==> src/rtl/boolean_sweep.sv <==
// -----------------------------------------------------------------------------
// boolean_sweep
//   Stimulus/capture sequencer for a 3-input combinational boolean function.
//   On an accepted start it drives {a,b,c} = 0..7, holding each vector for
//   DWELL cycles, samples f_in on the last cycle of each dwell and assembles
//   the samples into an 8-bit truth table (truth[i] = F at {a,b,c} = i).
//   Completion is marked by a single-cycle done pulse and truth_valid.
//
// Parameters
//   DWELL : cycles each vector is held (1..255)
//   CNT_W : dwell counter width, 2**CNT_W > DWELL
//
// Ports
//   clk         : system clock, rising edge
//   rst_n       : asynchronous active-low reset
//   start       : sweep request, honoured only in IDLE or DONE
//   abort       : synchronous sweep cancel (wins over start)
//   f_in        : F output of the combinational function
//   a, b, c     : vector to the function (a = MSB)
//   busy        : sweep in progress
//   done        : one-cycle completion pulse
//   truth       : captured truth table
//   truth_valid : truth holds a complete, unaborted sweep
//
// Optional build macro BOOLEAN_SWEEP_CHECK_EN adds:
//   expected    : reference table, sampled in the DONE cycle
//   mismatch    : truth != expected, shown in DONE and held afterwards
//   first_bad   : lowest differing index (0 if none)
// -----------------------------------------------------------------------------
module boolean_sweep #(
  parameter int unsigned DWELL = 10,
  parameter int unsigned CNT_W = 8
) (
  input  logic       clk,
  input  logic       rst_n,
  input  logic       start,
  input  logic       abort,
  input  logic       f_in,
`ifdef BOOLEAN_SWEEP_CHECK_EN
  input  logic [7:0] expected,
  output logic       mismatch,
  output logic [2:0] first_bad,
`endif
  output logic       a,
  output logic       b,
  output logic       c,
  output logic       busy,
  output logic       done,
  output logic [7:0] truth,
  output logic       truth_valid
);

  typedef enum logic [1:0] {
    ST_IDLE  = 2'd0,
    ST_DRIVE = 2'd1,
    ST_DONE  = 2'd2
  } state_t;

  state_t             state_q, state_d;
  logic [2:0]         idx_q, idx_d;
  logic [CNT_W-1:0]   cnt_q, cnt_d;
  logic [7:0]         truth_q, truth_d;
  logic               valid_q, valid_d;
  logic               start_ok;
  logic               last_dwell;

  // abort suppresses a same-cycle start in every state
  assign start_ok   = start && !abort && (state_q != ST_DRIVE);
  assign last_dwell = (cnt_q == CNT_W'(DWELL - 1));

  always_ff @(posedge clk or negedge rst_n) begin
    if (!rst_n) begin
      state_q <= ST_IDLE;
      idx_q   <= '0;
      cnt_q   <= '0;
      truth_q <= '0;
      valid_q <= 1'b0;
    end else begin
      state_q <= state_d;
      idx_q   <= idx_d;
      cnt_q   <= cnt_d;
      truth_q <= truth_d;
      valid_q <= valid_d;
    end
  end

  always_comb begin
    state_d = state_q;
    idx_d   = idx_q;
    cnt_d   = cnt_q;
    truth_d = truth_q;
    valid_d = valid_q;

    case (state_q)
      ST_IDLE, ST_DONE: begin
        if (start_ok) begin
          state_d = ST_DRIVE;
          idx_d   = '0;
          cnt_d   = '0;
          truth_d = '0;
          valid_d = 1'b0;
        end else if (state_q == ST_DONE) begin
          state_d = ST_IDLE;
        end
      end

      ST_DRIVE: begin
        if (abort) begin
          // partial truth bits are deliberately kept
          state_d = ST_IDLE;
          idx_d   = '0;
          cnt_d   = '0;
          valid_d = 1'b0;
        end else if (last_dwell) begin
          truth_d[idx_q] = f_in;
          cnt_d          = '0;
          if (idx_q == 3'd7) begin
            state_d = ST_DONE;
            idx_d   = '0;
            valid_d = 1'b1;
          end else begin
            idx_d = idx_q + 3'd1;
          end
        end else begin
          cnt_d = cnt_q + CNT_W'(1);
        end
      end

      default: begin
        state_d = ST_IDLE;
        idx_d   = '0;
        cnt_d   = '0;
      end
    endcase
  end

  // Outputs decode from registered state only, so the vector is glitch-free
  // and returns to 0 outside DRIVE.
  always_comb begin
    busy        = (state_q == ST_DRIVE);
    done        = (state_q == ST_DONE);
    {a, b, c}   = (state_q == ST_DRIVE) ? idx_q : 3'd0;
    truth       = truth_q;
    truth_valid = valid_q;
  end

`ifdef BOOLEAN_SWEEP_CHECK_EN
  logic [7:0] diff;
  logic       mismatch_now;
  logic [2:0] first_bad_now;
  logic       found;
  logic       mismatch_q;
  logic [2:0] first_bad_q;

  always_comb begin
    diff          = truth_q ^ expected;
    mismatch_now  = |diff;
    first_bad_now = 3'd0;
    found         = 1'b0;
    for (int unsigned i = 0; i < 8; i++) begin
      if (diff[i] && !found) begin
        first_bad_now = 3'(i);
        found         = 1'b1;
      end
    end
  end

  always_ff @(posedge clk or negedge rst_n) begin
    if (!rst_n) begin
      mismatch_q  <= 1'b0;
      first_bad_q <= '0;
    end else if (start_ok) begin
      mismatch_q  <= 1'b0;
      first_bad_q <= '0;
    end else if (state_q == ST_DONE) begin
      mismatch_q  <= mismatch_now;
      first_bad_q <= first_bad_now;
    end
  end

  // The compare result is visible combinationally in the DONE cycle itself
  // and held by the registers after it.
  always_comb begin
    mismatch  = (state_q == ST_DONE) ? mismatch_now  : mismatch_q;
    first_bad = (state_q == ST_DONE) ? first_bad_now : first_bad_q;
  end
`endif

endmodule

==> config.mk <==
export PLATFORM = asap7
export DESIGN_NAME = boolean_sweep
export DESIGN_NICKNAME = d
export VERILOG_FILES = /design/src/rtl/boolean_sweep.sv
export SDC_FILE = /design/constraint.sdc
export NUM_CORES = 1
export LEC_CHECK = 0
export BUFFER_PORTS_ARGS = -buffer_cell BUFx2_ASAP7_75t_R
export CAP_MARGIN = 20
export CORE_ASPECT_RATIO = 1.4
export CORE_UTILIZATION = 57
export CORNER = TC
export DETAILED_ROUTE_END_ITERATION = 7
export PLACE_DENSITY = 0.81
export SYNTH_ARGS = -nofsm -noshare
export SYNTH_HDL_FRONTEND = slang
export SYNTH_SLANG_ARGS = --single-unit
==> constraint.sdc <==
# times in ps, capacitances in fF
create_clock -name clk -period 285 [get_ports clk]
set_input_delay 42.75 -clock clk [delete_from_list [all_inputs] [get_ports clk]]
set_output_delay 42.75 -clock clk [all_outputs]
set_load 5 [all_outputs]
==> asap7_excerpts/config.mk <==
# Some lines of asap7/config.mk
# A value set with ?= is a default, which the design's own settings replace.
export DONT_USE_CELLS          = *x1p*_ASAP7* *xp*_ASAP7*
export DONT_USE_CELLS          += SDF* ICG*
export MIN_ROUTING_LAYER       ?= M2
export MIN_CLK_ROUTING_LAYER   ?= M4
export MAX_ROUTING_LAYER       ?= M7
==> asap7_excerpts/tech.lef <==
# Some lines of asap7/lef/asap7_tech_1x_201209.lef
LAYER M1
  TYPE ROUTING ;
  DIRECTION VERTICAL ;
  PITCH 0.036 ;
  WIDTH 0.018 ;
END M1
LAYER M2
  TYPE ROUTING ;
  DIRECTION HORIZONTAL ;
  WIDTH 0.018 ;
  PITCH 0.045 0.036 ;
END M2
LAYER M3
  TYPE ROUTING ;
  DIRECTION VERTICAL ;
  PITCH 0.036 ;
  WIDTH 0.018 ;
END M3
LAYER M4
  TYPE ROUTING ;
  DIRECTION HORIZONTAL ;
  PITCH 0.048 ;
  WIDTH 0.024 ;
END M4
LAYER M5
  TYPE ROUTING ;
  DIRECTION VERTICAL ;
  PITCH 0.048 ;
  WIDTH 0.024 ;
END M5
LAYER M6
  TYPE ROUTING ;
  DIRECTION HORIZONTAL ;
  PITCH 0.064 ;
  WIDTH 0.032 ;
END M6
LAYER M7
  TYPE ROUTING ;
  DIRECTION VERTICAL ;
  PITCH 0.064 ;
  WIDTH 0.032 ;
  TYPE ROUTING ;
  DIRECTION VERTICAL ;
END M7
# Some lines of asap7/lef/asap7sc7p5t_28_R_1x_220121a.lef
SITE asap7sc7p5t
  CLASS CORE ;
  SIZE 0.054 BY 0.270 ;
END asap7sc7p5t
==> asap7_excerpts/setRC.tcl <==
# Some lines of asap7/setRC.tcl
# kohm/um and fF/um, for estimates until the routed wires are extracted.
set_layer_rc -layer M2 -resistance 4.62311E-02 -capacitance 1.84542E-01
set_layer_rc -layer M3 -resistance 3.63251E-02 -capacitance 1.53955E-01
set_layer_rc -layer M4 -resistance 2.03083E-02 -capacitance 1.89434E-01
set_layer_rc -layer M5 -resistance 1.93005E-02 -capacitance 1.71593E-01
set_layer_rc -layer M6 -resistance 1.18619E-02 -capacitance 1.76146E-01
set_layer_rc -layer M7 -resistance 1.25311E-02 -capacitance 1.47030E-01
set_wire_rc -signal -resistance 3.23151E-02 -capacitance 1.73323E-01
set_wire_rc -clock -resistance 5.13971E-02 -capacitance 1.44549E-01
==> asap7_excerpts/cells.lib <==
/* An excerpt, not the whole library; the values are those that the flow read. It holds, for a
   selection of cell families, the type with the most instances after synthesis of the first run.
   Some cells of the worst setup path after layout of the first run are included. Some of that
   path's arcs have their delay table, with only the index points near the path's slews and loads.
   Of an arc's conditions, only those that set its delay on the path are kept. Units and nominal
   conditions, the same in each file, are given once. Other cells, attributes and tables are
   omitted. */
/* asap7/lib/NLDM/asap7sc7p5t_AO_RVT_TT_nldm_211120.lib.gz */
library (asap7sc7p5t_AO_RVT_TT_nldm_211120) {
  delay_model : table_lookup;
  capacitive_load_unit (1,ff);
  leakage_power_unit : "1pW";
  time_unit : "1ps";
  voltage_unit : "1V";
  nom_temperature : 25;
  nom_voltage : 0.7;
  operating_conditions (PVT_0P7V_25C) {
    process : 1;
    temperature : 25;
    voltage : 0.7;
  }
  lu_table_template (delay_template_7x7_x1) {
    variable_1 : input_net_transition;
    variable_2 : total_output_net_capacitance;
  }
  cell (AO21x1_ASAP7_75t_R) {
    area : 0.08748;
    leakage_power () {
      value : 121.333;
    }
    pin (Y) {
      direction : output;
      function : "(A1 * A2) + (B)";
    }
    pin (A1) {
      direction : input;
      capacitance : 0.556025;
    }
    pin (A2) {
      direction : input;
      capacitance : 0.57002;
    }
    pin (B) {
      direction : input;
      capacitance : 0.570737;
    }
  }
  cell (AO32x1_ASAP7_75t_R) {
    area : 0.11664;
    pin (Y) {
      direction : output;
      function : "(A1 * A2 * A3) + (B1 * B2)";
      timing () {
        related_pin : "A1";
        timing_sense : positive_unate;
        timing_type : combinational;
        when : "(A2 * A3 * B1 * !B2)";
        cell_rise (delay_template_7x7_x1) {
          index_1 ("10, 20, 40, 80");
          index_2 ("5.76, 11.52");
          values ( \
            "45.7506, 68.661", \
            "48.848, 71.7622", \
            "54.1182, 77.0557", \
            "61.2712, 84.4358" \
          );
        }
      }
    }
    pin (A1) {
      direction : input;
      capacitance : 0.502399;
    }
    pin (A2) {
      direction : input;
      capacitance : 0.416872;
    }
    pin (A3) {
      direction : input;
      capacitance : 0.465327;
    }
    pin (B1) {
      direction : input;
      capacitance : 0.443051;
    }
    pin (B2) {
      direction : input;
      capacitance : 0.401133;
    }
  }
}
/* asap7/lib/NLDM/asap7sc7p5t_INVBUF_RVT_TT_nldm_220122.lib.gz */
library (asap7sc7p5t_INVBUF_RVT_TT_nldm_211120) {
  lu_table_template (delay_template_7x7_x1) {
    variable_1 : input_net_transition;
    variable_2 : total_output_net_capacitance;
  }
  cell (INVx1_ASAP7_75t_R) {
    area : 0.04374;
    leakage_power () {
      value : 51.1588;
    }
    pin (Y) {
      direction : output;
      function : "!A";
    }
    pin (A) {
      direction : input;
      capacitance : 0.619928;
    }
  }
  cell (INVx2_ASAP7_75t_R) {
    area : 0.05832;
    pin (Y) {
      direction : output;
      function : "!A";
      timing () {
        related_pin : "A";
        timing_sense : negative_unate;
        timing_type : combinational;
        cell_rise (delay_template_7x7_x1) {
          index_1 ("40, 80");
          index_2 ("1.44, 2.88, 5.76");
          values ( \
            "14.8689, 20.0835, 27.8112", \
            "20.0249, 27.2426, 38.1003" \
          );
        }
      }
    }
    pin (A) {
      direction : input;
      capacitance : 1.19281;
    }
  }
}
/* asap7/lib/NLDM/asap7sc7p5t_OA_RVT_TT_nldm_211120.lib.gz */
library (asap7sc7p5t_OA_RVT_TT_nldm_211120) {
  lu_table_template (delay_template_7x7_x1) {
    variable_1 : input_net_transition;
    variable_2 : total_output_net_capacitance;
  }
  cell (OAI21x1_ASAP7_75t_R) {
    area : 0.11664;
    pin (Y) {
      direction : output;
      function : "(!A1 * !A2) + (!B)";
      timing () {
        related_pin : "B";
        timing_sense : negative_unate;
        timing_type : combinational;
        when : "(!A1 * A2)";
        cell_fall (delay_template_7x7_x1) {
          index_1 ("80, 160");
          index_2 ("0.72, 1.44, 2.88");
          values ( \
            "20.6534, 25.3402, 32.9824", \
            "26.772, 32.9743, 43.1117" \
          );
        }
      }
    }
    pin (A1) {
      direction : input;
      capacitance : 1.1124;
    }
    pin (A2) {
      direction : input;
      capacitance : 0.952497;
    }
    pin (B) {
      direction : input;
      capacitance : 1.25069;
    }
  }
}
/* asap7/lib/NLDM/asap7sc7p5t_SEQ_RVT_TT_nldm_220123.lib */
library (asap7sc7p5t_SEQ_RVT_TT_nldm_220123) {
  lu_table_template (delay_template_7x7) {
    variable_1 : input_net_transition;
    variable_2 : total_output_net_capacitance;
  }
  cell (DFFASRHQNx1_ASAP7_75t_R) {
    area : 0.37908;
    leakage_power () {
      value : 288.555;
    }
    pin (QN) {
      direction : output;
      function : "IQN";
      timing () {
        related_pin : "CLK";
        timing_sense : non_unate;
        timing_type : rising_edge;
        cell_fall (delay_template_7x7) {
          index_1 ("20, 40, 80");
          index_2 ("1.44, 2.88, 5.76");
          values ( \
            "63.2169, 72.3062, 85.7377", \
            "68.8819, 77.9739, 91.4094", \
            "77.1001, 86.1947, 99.6339" \
          );
        }
      }
    }
    pin (CLK) {
      direction : input;
      capacitance : 0.462899;
    }
    pin (D) {
      direction : input;
      capacitance : 0.561679;
    }
    pin (RESETN) {
      direction : input;
      capacitance : 0.73979;
    }
    pin (SETN) {
      direction : input;
      capacitance : 1.07945;
    }
    ff (IQN,IQNN) {
      clear : "!SETN";
      clocked_on : "CLK";
      next_state : "!D";
      preset : "!RESETN";
    }
  }
}
/* asap7/lib/NLDM/asap7sc7p5t_SIMPLE_RVT_TT_nldm_211120.lib.gz */
library (asap7sc7p5t_SIMPLE_RVT_TT_nldm_211120) {
  lu_table_template (delay_template_7x7_x1) {
    variable_1 : input_net_transition;
    variable_2 : total_output_net_capacitance;
  }
  cell (AND3x1_ASAP7_75t_R) {
    area : 0.08748;
    leakage_power () {
      value : 100.76;
    }
    pin (Y) {
      direction : output;
      function : "(A * B * C)";
      timing () {
        related_pin : "A";
        timing_sense : positive_unate;
        timing_type : combinational;
        cell_rise (delay_template_7x7_x1) {
          index_1 ("20, 40");
          index_2 ("1.44, 2.88");
          values ( \
            "29.7847, 36.242", \
            "34.7693, 41.3084" \
          );
        }
      }
    }
    pin (A) {
      direction : input;
      capacitance : 0.589755;
    }
    pin (B) {
      direction : input;
      capacitance : 0.553015;
    }
    pin (C) {
      direction : input;
      capacitance : 0.55229;
    }
  }
  cell (NAND2x1_ASAP7_75t_R) {
    area : 0.08748;
    leakage_power () {
      value : 91.2355;
    }
    pin (Y) {
      direction : output;
      function : "(!A) + (!B)";
    }
    pin (A) {
      direction : input;
      capacitance : 0.990183;
    }
    pin (B) {
      direction : input;
      capacitance : 0.990331;
    }
  }
}
* The excerpt's cells in the synthesized netlist of the first run *
instances and area
  cell type         number  area (sq um)
  DFFASRHQNx1       22      8.340
  INVx1             15      0.656
  AO21x1            14      1.225
  AND3x1            13      1.137
  NAND2x1           8       0.700
  OAI21x1           6       0.700
  AO32x1            5       0.583
  INVx2             2       0.117
  other types (18)  43      4.359
  total             128     17.817

* Cell delays on the worst setup path of the routed design of the first run *
Extracted parasitics: loads include the wires, and delays are computed at the effective capacitance, not at the whole load.

start of the path
  path kind = register to register
  clock arrival at the launching flip-flop = 46.8 ps

arcs
  cell type    pins       transitions   input wire delay (ps)  input transition (ps)  output load (fF)  arc delay (ps)
  DFFASRHQNx1  CLK to QN  rise to fall  0.0                    34.5                   3.55              79.4
  INVx2        A to Y     fall to rise  0.3                    43.5                   5.68              28.3
  AND3x1       A to Y     rise to rise  0.3                    34.4                   2.55              38.3
  AO32x1       A1 to Y    rise to rise  0.2                    29.5                   9.98              67.1
  OAI21x1      B to Y     rise to fall  2.1                    97.1                   0.50              20.4
  AO32x1       B1 to Y    fall to fall  0.0                    23.0                   0.60              32.8

end of the path
  data arrival time = 316.1 ps
  required time = 329.0 ps
  slack = 12.9 ps

==> run summary, run 1 <==
Counting flops and latches in the post-synthesis netlist gives 22. The leakage power is 15.6 nW. STA classifies the critical path endpoint as a flop. After clock tree synthesis, the clock-pin slew on the worst setup and hold paths is 35 ps. The worst setup slack before clock tree synthesis is 22.5 ps. The master of the slowest instance on the critical path is DFFASRHQNx1_ASAP7_75t_R.

The cell area after placement came out at 21.4 sq um. The per-cell routed wire length is 1.45 um. The endpoint of the worst-slack reg-to-reg timing path is truth[0]$_DFFE_PN0P_. The required time of the worst setup path came out at 329 ps.

The final non-filler cell area is 21.7 sq um. The power density relative to cell area came out at 5440 mW/mm^2. The die boundary width came out at 6.73 um. The number of global-route vias before repair is 1268. Setup slack closes at 12.9 ps. The number of max-slew violations in the final report is 0. The largest voltage drop on the vdd net is 2.54 mV.

The remaining routing DRC violations is 0. For this run, the number of Yosys warnings is 1. At the pin with the least slew margin, the transition time is 97.1 ps. The total of fill cells in the finished design is 185.

The number of buffers inserted to repair setup after CTS is 0. For this configuration, the core starts out at a cell density of 58.5%. The register-to-register setup slack came out at 13 ps. The area enclosed by the die boundary came out at 57.9 sq um. The critical path in this run is classified as flop to flop.

TritonCTS built the clock tree. The number of nets with antenna violations after detailed routing is 0. The sum of routed wire segments on M2 came out at 97 um. The number of sinks driven by the clock tree came out at 22. Measured against its own limit, the worst slew margin works out to 69.7%.

The worst-case clock buffer depth is 2. The post-route clock period utilization is 95.5%. The violation count after the first detailed-routing iteration came out at 18. The root buffer selected by CTS is BUFx2_ASAP7_75t_R.

CTS built an H-tree with a depth of 1. The worst register-to-register path begins at state_q[0]$_DFFE_PN0P_. The sum of net half-perimeters after detailed placement is 254 um.

In the detailed route, the total length drawn on M3 is 178 um. The count of maximum capacitance violations came out at 0. The number of CTS-inserted buffers is 3. The count of distinct cell types in the synthesized netlist came out at 26. Setup repair after global routing left no endpoint under its margin. The mean cell area of the mapped netlist came out at 0.139 sq um.

The M4 wirelength from detailed routing came out at 24 um. The time the final worst path needs with I/O delays and setup is 272 ps. Setup violations remaining at the end of the flow were counted as 0. The worst hold-check slack came out at 1.81 ps.

The total wire length is 317 um. For this run the aggregate overflow at the end of global routing stands at 0. The routed layout has 1279 vias.

The total track usage is 7.47%. The kind of cell with the highest combined delay along the critical path is compound AO/OA/AOI/OAI gates. The worst hold path belongs to the class input pin to async pin. The cell row count is 24. The signal on the critical path passes through INVx2 -> AND3x1 -> AO32x1 -> OAI21x1 -> AO32x1. The largest fanout on the critical path is 8. Together, buffers and inverters on the worst path number 1. The total negative slack is 0 ps. The number of I/O pins came out at 19.

The fraction of final layout cells with drive strength greater than 1 came out at 28.8%. The area of the core came out at 30.4 sq um. The number of vias per cell after detailed routing came out at 5.87.

The proportion of synthesized chip area in sequential cells came out at 46.8%. The final weighted congestion of routability-driven global placement came out at 0.510. The flow ran to the end, and the final reports show no timing, DRC or antenna violations. The peak clock frequency supported by timing is 3.68 GHz. Data arrives at the worst endpoint at 316 ps. The layout overhead on the synthesized area came out at 21.8%. The net count of the finished layout is 177. Entering global routing, the biggest net connects 23 pins.

In this design, the critical path's most frequently occurring cell is AO32x1_ASAP7_75t_R. The biggest cell delay along the critical path came out at 79 ps. The worst setup path is launched from a flop. The cell area that synthesis handed to floorplanning was 17.8 sq um. The number of cell instances on the worst register-to-register path is 5. The cell count after synthesis came out at 128.

The maximum clock skew at final layout came out at 3.80 ps. The global-route wire length before repair is 551 um. The first detailed-routing pass took 2 iterations. The later pin in the worst-skew pair is clocked with a latency of 47 ps. The die span in y came out at 8.62 um.

The final-report hold violation count was 0. The count of port buffers added during placement is 18. The repair_antennas step left the layout with diodes totalling 0.
worst max path at each step:
stage                                      start              endpoint  cells past startpoint
after floorplan             cnt_q[0]$_DFFE_PN0P_  cnt_q[7]$_DFFE_PN0P_                      4
after global placement    state_q[0]$_DFFE_PN0P_  truth[0]$_DFFE_PN0P_                      5
after detailed placement  state_q[0]$_DFFE_PN0P_  truth[7]$_DFFE_PN0P_                      5
after CTS                   idx_q[2]$_DFFE_PN0P_                     a                      3
after global routing      state_q[0]$_DFFE_PN0P_  truth[0]$_DFFE_PN0P_                      5
final                     state_q[0]$_DFFE_PN0P_  truth[0]$_DFFE_PN0P_                      5
cell usage in the layout, fill, tap and decap left out, types with 2 or more instances in the layout:
cell type,n
AOI21x1_ASAP7_75t_R,4
NAND2x1_ASAP7_75t_R,7
BUFx3_ASAP7_75t_R,3
INVx2_ASAP7_75t_R,3
NOR2x1_ASAP7_75t_R,4
AND4x2_ASAP7_75t_R,3
OR2x2_ASAP7_75t_R,2
INVx1_ASAP7_75t_R,14
AO32x1_ASAP7_75t_R,5
BUFx2_ASAP7_75t_R,21
DFFASRHQNx1_ASAP7_75t_R,22
OA21x2_ASAP7_75t_R,3
AND3x1_ASAP7_75t_R,13
AND4x1_ASAP7_75t_R,3
XOR2x2_ASAP7_75t_R,2
OR3x1_ASAP7_75t_R,3
TIEHIx1_ASAP7_75t_R,22
OAI21x1_ASAP7_75t_R,6
AO21x1_ASAP7_75t_R,14
OR4x1_ASAP7_75t_R,2
AND2x2_ASAP7_75t_R,9
through the flow:
step           std cells  power [mW]  utilization [%]
2_1_floorplan        149      0.0777                -
3_3_place_gp         215      0.0823             70.3
3_5_place_dp         215      0.0827             70.3
4_1_cts              218       0.118             71.2
5_1_grt              218       0.122             71.3
6_report             218       0.118             71.3
power by group:
group / leakage (nW) / switching (mW) / internal [mW] / total, mW
logic: 12.2 / 0.0164 / 0.00868 / 0.0251
registers: 3.13 / 0.00280 / 0.0533 / 0.0561
clock network: 0.205 / 0.0257 / 0.0110 / 0.0368
flip-flops by register name (all words and copies together), names as in the netlist:
name         flops
idx_q            3
cnt_q            8
truth            8
truth_valid      1
state_q          2
synthesized netlist by cell type:
cell type	count	area, sq um
AND2x2_ASAP7_75t_R	9	0.787
AND3x1_ASAP7_75t_R	13	1.14
AND4x1_ASAP7_75t_R	3	0.306
AND4x2_ASAP7_75t_R	3	0.350
AO21x1_ASAP7_75t_R	14	1.22
AO21x2_ASAP7_75t_R	1	0.102
AO32x1_ASAP7_75t_R	5	0.583
AOI211x1_ASAP7_75t_R	1	0.175
AOI21x1_ASAP7_75t_R	4	0.467
BUFx2_ASAP7_75t_R	1	0.0729
BUFx3_ASAP7_75t_R	1	0.0875
BUFx6f_ASAP7_75t_R	1	0.146
DFFASRHQNx1_ASAP7_75t_R	22	8.34
INVx1_ASAP7_75t_R	15	0.656
INVx2_ASAP7_75t_R	2	0.117
INVx4_ASAP7_75t_R	1	0.0875
NAND2x1_ASAP7_75t_R	8	0.700
NOR2x1_ASAP7_75t_R	4	0.350
OA21x2_ASAP7_75t_R	3	0.306
OAI21x1_ASAP7_75t_R	6	0.700
OR2x2_ASAP7_75t_R	2	0.175
OR3x1_ASAP7_75t_R	3	0.262
OR4x1_ASAP7_75t_R	2	0.204
OR5x1_ASAP7_75t_R	1	0.117
TIEHIx1_ASAP7_75t_R	1	0.0437
XOR2x2_ASAP7_75t_R	2	0.321
logic make-up after synthesis:
logic type / count (synthesis) / share of synthesized area (%)
buffers and inverters: 21 / 6.55
flip-flops: 22 / 46.8
AND/OR/NAND/NOR: 48 / 24.6
XOR/XNOR: 2 / 1.80
other: 1 / 0.245
AO/OA/AOI/OAI: 34 / 20.0
routing by layer:
| metal | vias to the layer above | GRT usage, % | share of wire (%) |
|---|---|---|---|
| M1 | 504 | - | - |
| M2 | 700 | 13.9 | 31 |
| M3 | 60 | 16.6 | 56 |
| M4 | 15 | 1.67 | 7.6 |
| M5 | 0 | 3.70 | 5.0 |
| M6 | 0 | 0 | 0 |
| M7 | - | 0 | 0 |
cell type report:
| class | instances | area (sq um) | share of cell area (%) |
|---|---|---|---|
| clock buffer | 3 | 0.219 | 1.01 |
| tie | 22 | 0.962 | 4.44 |
| timing repair buffer | 21 | 1.57 | 7.26 |
| inverter | 18 | 0.875 | 4.03 |
| sequential | 22 | 8.34 | 38.4 |
| tap | 48 | 1.40 | 6.45 |
| multi-input combinational | 84 | 8.33 | 38.4 |
timing repair:
action	4_1_cts	5_1_grt
hold buffers	0	0
resized for setup	1	1
setup endpoints to repair	1	1
Note: power is estimated with default switching activity, not from simulation.
==> inputs of run 2 (changes only) <==
BUFFER_PORTS_ARGS = -buffer_cell BUFx4_ASAP7_75t_R   (was -buffer_cell BUFx2_ASAP7_75t_R)
==> run summary, run 2 (same netlist as run 1, synthesis figures left out) <==
The min-delay analysis places its worst path in the category input pin to async pin. The register-to-register setup slack came out at 14 ps. The slowest stage of the critical path belongs to the cell DFFASRHQNx1_ASAP7_75t_R. The number of I/O pins came out at 19.

The final-report hold violation count came out at 0. The area of the core came out at 30.4 sq um. The number of CTS-inserted buffers is 3. The number of global-route vias before repair is 1236. For the worst-skew pair, the clock arrives at the later sink with an insertion delay of 48 ps. The total wire length came out at 324 um. The M4 wirelength from detailed routing is 24 um. The sum of net half-perimeters after detailed placement came out at 260 um. The clock tree from TritonCTS is built. The fraction of final layout cells with drive strength greater than 1 is 29.7%. The remaining global-route overflow is 0. The worst setup path is launched from a flop.

The slew at the pin closest to its max-slew limit came out at 98.7 ps. The critical path in this run is classified as flop to output pin. The analysis attributes to cell leakage a power of 17.3 nW. The number of max-slew violations in the final report is 0.

The number of vias per cell after detailed routing came out at 5.93. The time the final worst path needs with I/O delays and setup came out at 274 ps. The area enclosed by the die boundary came out at 57.9 sq um. The total instance count after detailed placement came out at 214.

The number of nets with antenna violations after detailed routing came out at 0. The largest net degree at the start of global routing is 23. The number of iterations in the first detailed-routing pass came out at 3. In the layout the commonest cells are DFFASRHQNx1_ASAP7_75t_R, TIEHIx1_ASAP7_75t_R, BUFx4_ASAP7_75t_R, INVx1_ASAP7_75t_R, AO21x1_ASAP7_75t_R. The biggest cell delay along the critical path is 86 ps. The global-route wire length before repair came out at 540 um. The floorplan has 24 rows. The number of sinks driven by the clock tree came out at 22. Data arrives at the worst endpoint at 231 ps.

The layout overhead on the synthesized area came out at 26.1%. The peak clock frequency supported by timing is 3.66 GHz. The final weighted congestion of routability-driven global placement came out at 0.502. The post-route clock period utilization came out at 96.0%. The H-tree depth reported by CTS is 1.

The die boundary width came out at 6.73 um. Buffers placed on the I/O ports in this run total 18. The via count of the routed design is 1304.

The largest voltage drop on the vdd net is 1.97 mV. The count of nets after finishing came out at 178. The largest fanout on the critical path is 7.

The flow ran to the end, and the final reports show no timing, DRC or antenna violations. The non-filler instance count after layout is 220. The longest clock path from root to sink contains 2 buffers. The sum of routed wire segments on M2 is 97 um.

The worst slew margin relative to its limit came out at 69.2%. Setup repair after global routing left no endpoint under its margin. Clock tree synthesis selected as its root buffer the cell BUFx2_ASAP7_75t_R. Walking the worst path, the cells encountered are INVx1 -> AND3x1 -> BUFx4. The reg-to-reg startpoint is cnt_q[0]$_DFFE_PN0P_. The die span in y is 8.62 um. After detailed routing, the number of remaining DRC violations is 0. The overall power after layout is 0.133 mW. Global routing used 7.31% of the available tracks.

After clock tree synthesis, the clock-pin slew on the worst setup and hold paths is 37 ps. The power density relative to cell area is 5910 mW/mm^2. The starting density of the core came out at 58.5%. The diode insertion count for antenna repair is 0.

The maximum clock skew at final layout is 3.99 ps. The number of cell instances on the worst register-to-register path is 5. The count of maximum capacitance violations is 0.

The type of destination of the critical path is an output pin. The worst register-to-register path ends at truth[0]$_DFFE_PN0P_. The violation count after the first detailed-routing iteration is 16. The setup-violating endpoint count in the final report is 0. Adding up every negative setup slack in the final design gives 0 ps.

The core utilization of the finished layout came out at 73.8%. The required time of the worst setup path came out at 242 ps. Dividing the detail-routed wire length by the instance count gives 1.47 um. The amount of wire on M3 after detailed routing came out at 187 um.
## run 2: cell count changes in the layout (fill, tap and decap cells not counted)
| cell | previous run | this run |
|---|---|---|
| BUFx2_ASAP7_75t_R | 21 | 4 |
| BUFx4_ASAP7_75t_R | 0 | 18 |
| BUFx8_ASAP7_75t_R | 0 | 1 |
## run 2: layout make-up
class,count,area [sq um]
Sequential cell,22,8.34
Tap cell,48,1.40
Fill cell,159,7.98
Timing Repair Buffer,22,2.17
Multi-Input combinational cell,84,8.33
Inverter,18,0.875
Tie cell,22,0.962
Clock buffer,4,0.394
## run 2: worst max path at each step
| stage | endpoint | from | cells after the start |
|---|---|---|---|
| 2_1_floorplan | cnt_q[7]$_DFFE_PN0P_ | cnt_q[0]$_DFFE_PN0P_ | 4 |
| 3_3_place_gp | truth[0]$_DFFE_PN0P_ | state_q[0]$_DFFE_PN0P_ | 5 |
| 3_5_place_dp | truth[0]$_DFFE_PN0P_ | state_q[0]$_DFFE_PN0P_ | 5 |
| 4_1_cts | a | idx_q[2]$_DFFE_PN0P_ | 3 |
| 5_1_grt | c | idx_q[0]$_DFFE_PN0P_ | 3 |
| 6_report | c | idx_q[0]$_DFFE_PN0P_ | 3 |
## run 2: metal layers
metal  vias up  GRT usage (%)  part of all wire, %
M5           0           2.99                  4.6
M3          62           16.5                   58
M1         507              -                    -
M7           -              0                    0
M6           0              0                    0
M2         720           13.5                   30
M4          15           1.98                  7.4
## run 2: where the power goes
group | internal (mW) | switching [mW]
logic | 0.0101 | 0.0170
registers | 0.0532 | 0.00266
clock network | 0.0226 | 0.0272
total | 0.0860 | 0.0469
## run 2: through the flow
step | hold slack, ps | setup slack (ps) | cell area, sq um
2_1_floorplan | 21.6 | 38.3 | 18.7
3_3_place_gp | 53.7 | 25.6 | 21.8
3_5_place_dp | 54.2 | 20.5 | 21.8
4_1_cts | 11.5 | 0.100 | 22.4
5_1_grt | 11.3 | 4.17 | 22.5
6_report | 8.44 | 11.4 | 22.5
## run 2: critical path: cells and delay by family, from the launching register on
kind                   cells  cell delay, ps
buffers and inverters      2              65
flip-flops                 1              86
AND/OR/NAND/NOR            1              30
## run 2: timing repair
| item | CTS | global route |
|---|---|---|
| endpoints found under the setup margin | 2 | 3 |
| endpoints found under the hold margin | 22 | 0 |
| setup buffers | 0 | 1 |
| resized for setup | 1 | 1 |
| hold buffers | 1 | 0 |
==> inputs of run 3 (changes only) <==
==> constraint.sdc (replaced) <==
# times in ps, capacitances in fF
create_clock -name clk -period 285 [get_ports clk]
set_input_delay 42.75 -clock clk [delete_from_list [all_inputs] [get_ports clk]]
set_output_delay 42.75 -clock clk [all_outputs]
set_load 10 [all_outputs]
==> run summary, run 3 (same netlist as run 1, synthesis figures left out) <==
The area of the core came out at 30.4 sq um. The biggest cell delay along the critical path came out at 88 ps. The number of nets with antenna violations after detailed routing is 0.

The class of the tightest hold or removal check is input pin to async pin. Setup repair after global routing left no endpoint under its margin. The library cells used most frequently in the layout, excluding fill and tap cells, are DFFASRHQNx1_ASAP7_75t_R, TIEHIx1_ASAP7_75t_R, BUFx4_ASAP7_75t_R, INVx1_ASAP7_75t_R, AO21x1_ASAP7_75t_R. The setup-violating endpoint count in the final report is 0. The critical path in this run is classified as flop to output pin. The fraction of final layout cells with drive strength greater than 1 is 30.1%. Across every metal layer, demand over resource in global routing totals 7.31%. In this run the tightest slew margin relative to its limit is 69.2%. The layout overhead on the synthesized area is 26.6%. After detailed routing, the total wire length is 330 um. In this run the clock root is driven by a BUFx2_ASAP7_75t_R. The master of the slowest instance on the critical path is DFFASRHQNx1_ASAP7_75t_R. The M4 wirelength from detailed routing is 22 um. The overall power after layout is 0.134 mW. Counting along the longest clock path gives a buffer depth of 2. The sum of net half-perimeters after detailed placement is 260 um.

The largest fanout on the critical path is 9. The number of CTS-inserted buffers came out at 3. The per-cell routed wire length is 1.49 um. The first detailed-routing pass took 4 iterations. The largest net degree at the start of global routing is 23. The number of sinks driven by the clock tree is 22. The clock tree from TritonCTS is built. The worst-skew pair later-pin latency is 48 ps.

The flow ran to the end, and the final reports show no timing, DRC or antenna violations. The remaining routing DRC violations is 0. The count of port buffers added during placement came out at 18. The number of vias per cell after detailed routing is 5.84. The count of maximum capacitance violations is 0. STA classifies the critical path startpoint as a flop. The count of nets after finishing is 179. The cell row count is 24. The post-route clock period utilization came out at 97.5%. The peak clock frequency supported by timing came out at 3.60 GHz. The leakage power came out at 17.6 nW. The clock-pin slew reported for the worst setup and hold paths after clock tree synthesis came out at 37 ps.

The floorplan step set the die width to 6.73 um. The detailed router finished its first iteration with 29 violations. The amount of wire on M3 after detailed routing came out at 191 um.

The area enclosed by the die boundary is 57.9 sq um. The worst setup path is captured at an output pin. Cells fill 74.1% of the core in the end. The starting density of the core came out at 58.5%. 0 antenna diodes ended up in the layout. The required time of the worst setup path came out at 242 ps. The largest voltage drop on the vdd net is 1.99 mV. The total negative slack came out at 0 ps.

The die span in y came out at 8.62 um. The final-report hold violation count is 0. In this run the number of H-tree levels came out at 1. The signal on the critical path passes through INVx2 -> AND3x1 -> BUFx4.

The sum of routed wire segments on M2 came out at 101 um. The clock arrives with 4.17 ps of skew. The remaining global-route overflow came out at 0. The global-route wire length before repair came out at 540 um. The number of I/O pins came out at 19. The power density relative to cell area came out at 5940 mW/mm^2.

The number of max-slew violations in the final report came out at 0. For the pin with the worst max-slew slack, the measured transition is 98.4 ps. The smallest clock period supported by the final layout is computed as 278 ps.

The final weighted congestion of routability-driven global placement is 0.502. Across all layers, the routed design uses 1290 vias. The worst endpoint data arrival time is 235 ps.

The number of global-route vias before repair is 1236.
## run 3: cell types whose count changed in the layout (fill, tap and decap cells not counted)
cell	previous run	this run
BUFx3_ASAP7_75t_R	3	4
## run 3: critical path: cells and delay by family, from the launching register on
kind | cells | cell delay [ps]
flops | 1 | 88
buf+inv | 2 | 68
simple gates | 1 | 30
## run 3: final timing paths
path	slack, ps	end	cells past startpoint	from
min reg2reg	66	truth[6]$_DFFE_PN0P_	2	truth[6]$_DFFE_PN0P_
max reg2reg	14	truth[0]$_DFFE_PN0P_	5	cnt_q[0]$_DFFE_PN0P_
min	9	truth[5]$_DFFE_PN0P_	2	rst_n
max in group asynchronous	252	truth_valid$_DFFE_PN0P_	2	rst_n
max	7	a	3	idx_q[2]$_DFFE_PN0P_
min in group clk	20	truth[7]$_DFFE_PN0P_	2	f_in
## run 3: repair_timing
| item | 4_1_cts | 5_1_grt |
|---|---|---|
| setup buffers | 0 | 2 |
| endpoints found under the setup margin | 3 | 4 |
| hold endpoints to repair | 22 | 0 |
| gates resized for setup | 2 | 0 |
| hold buffers | 1 | 0 |
## run 3: cell type report
type | instances | area [sq um]
well taps | 48 | 1.40
clock buffers | 4 | 0.394
repair buffers | 23 | 2.26
fillers | 159 | 7.89
multi-input cells | 84 | 8.33
inverters | 18 | 0.875
flip-flops and latches | 22 | 8.34
tie cells | 22 | 0.962
## run 3: per-stage QoR
step                worst slack, ps  hold slack [ps]  instance area (sq um)  std cells
detailed placement             20.5             54.2                   21.8        214
CTS                            3.02             11.5                   22.4        219
global placement               25.6             53.7                   21.8        214
floorplan                      38.3             21.6                   18.7        149
global route                   1.60             11.3                   22.6        221
finish                         7.10             8.69                   22.6        221
## run 3: power by group
| part | leakage (nW) | total [mW] | internal (mW) | switching, mW |
|---|---|---|---|---|
| clock network | 0.443 | 0.0501 | 0.0227 | 0.0274 |
| logic | 14.0 | 0.0280 | 0.0102 | 0.0178 |
| registers | 3.13 | 0.0559 | 0.0532 | 0.00265 |
## run 3: routing by layer
metal | global-route usage [%] | up-vias | share of wire (%)
M1 | - | 509 | -
M2 | 13.5 | 713 | 31
M3 | 16.5 | 53 | 58
M4 | 1.98 | 15 | 6.7
M5 | 2.99 | 0 | 4.5
M6 | 0 | 0 | 0
M7 | 0 | - | 0
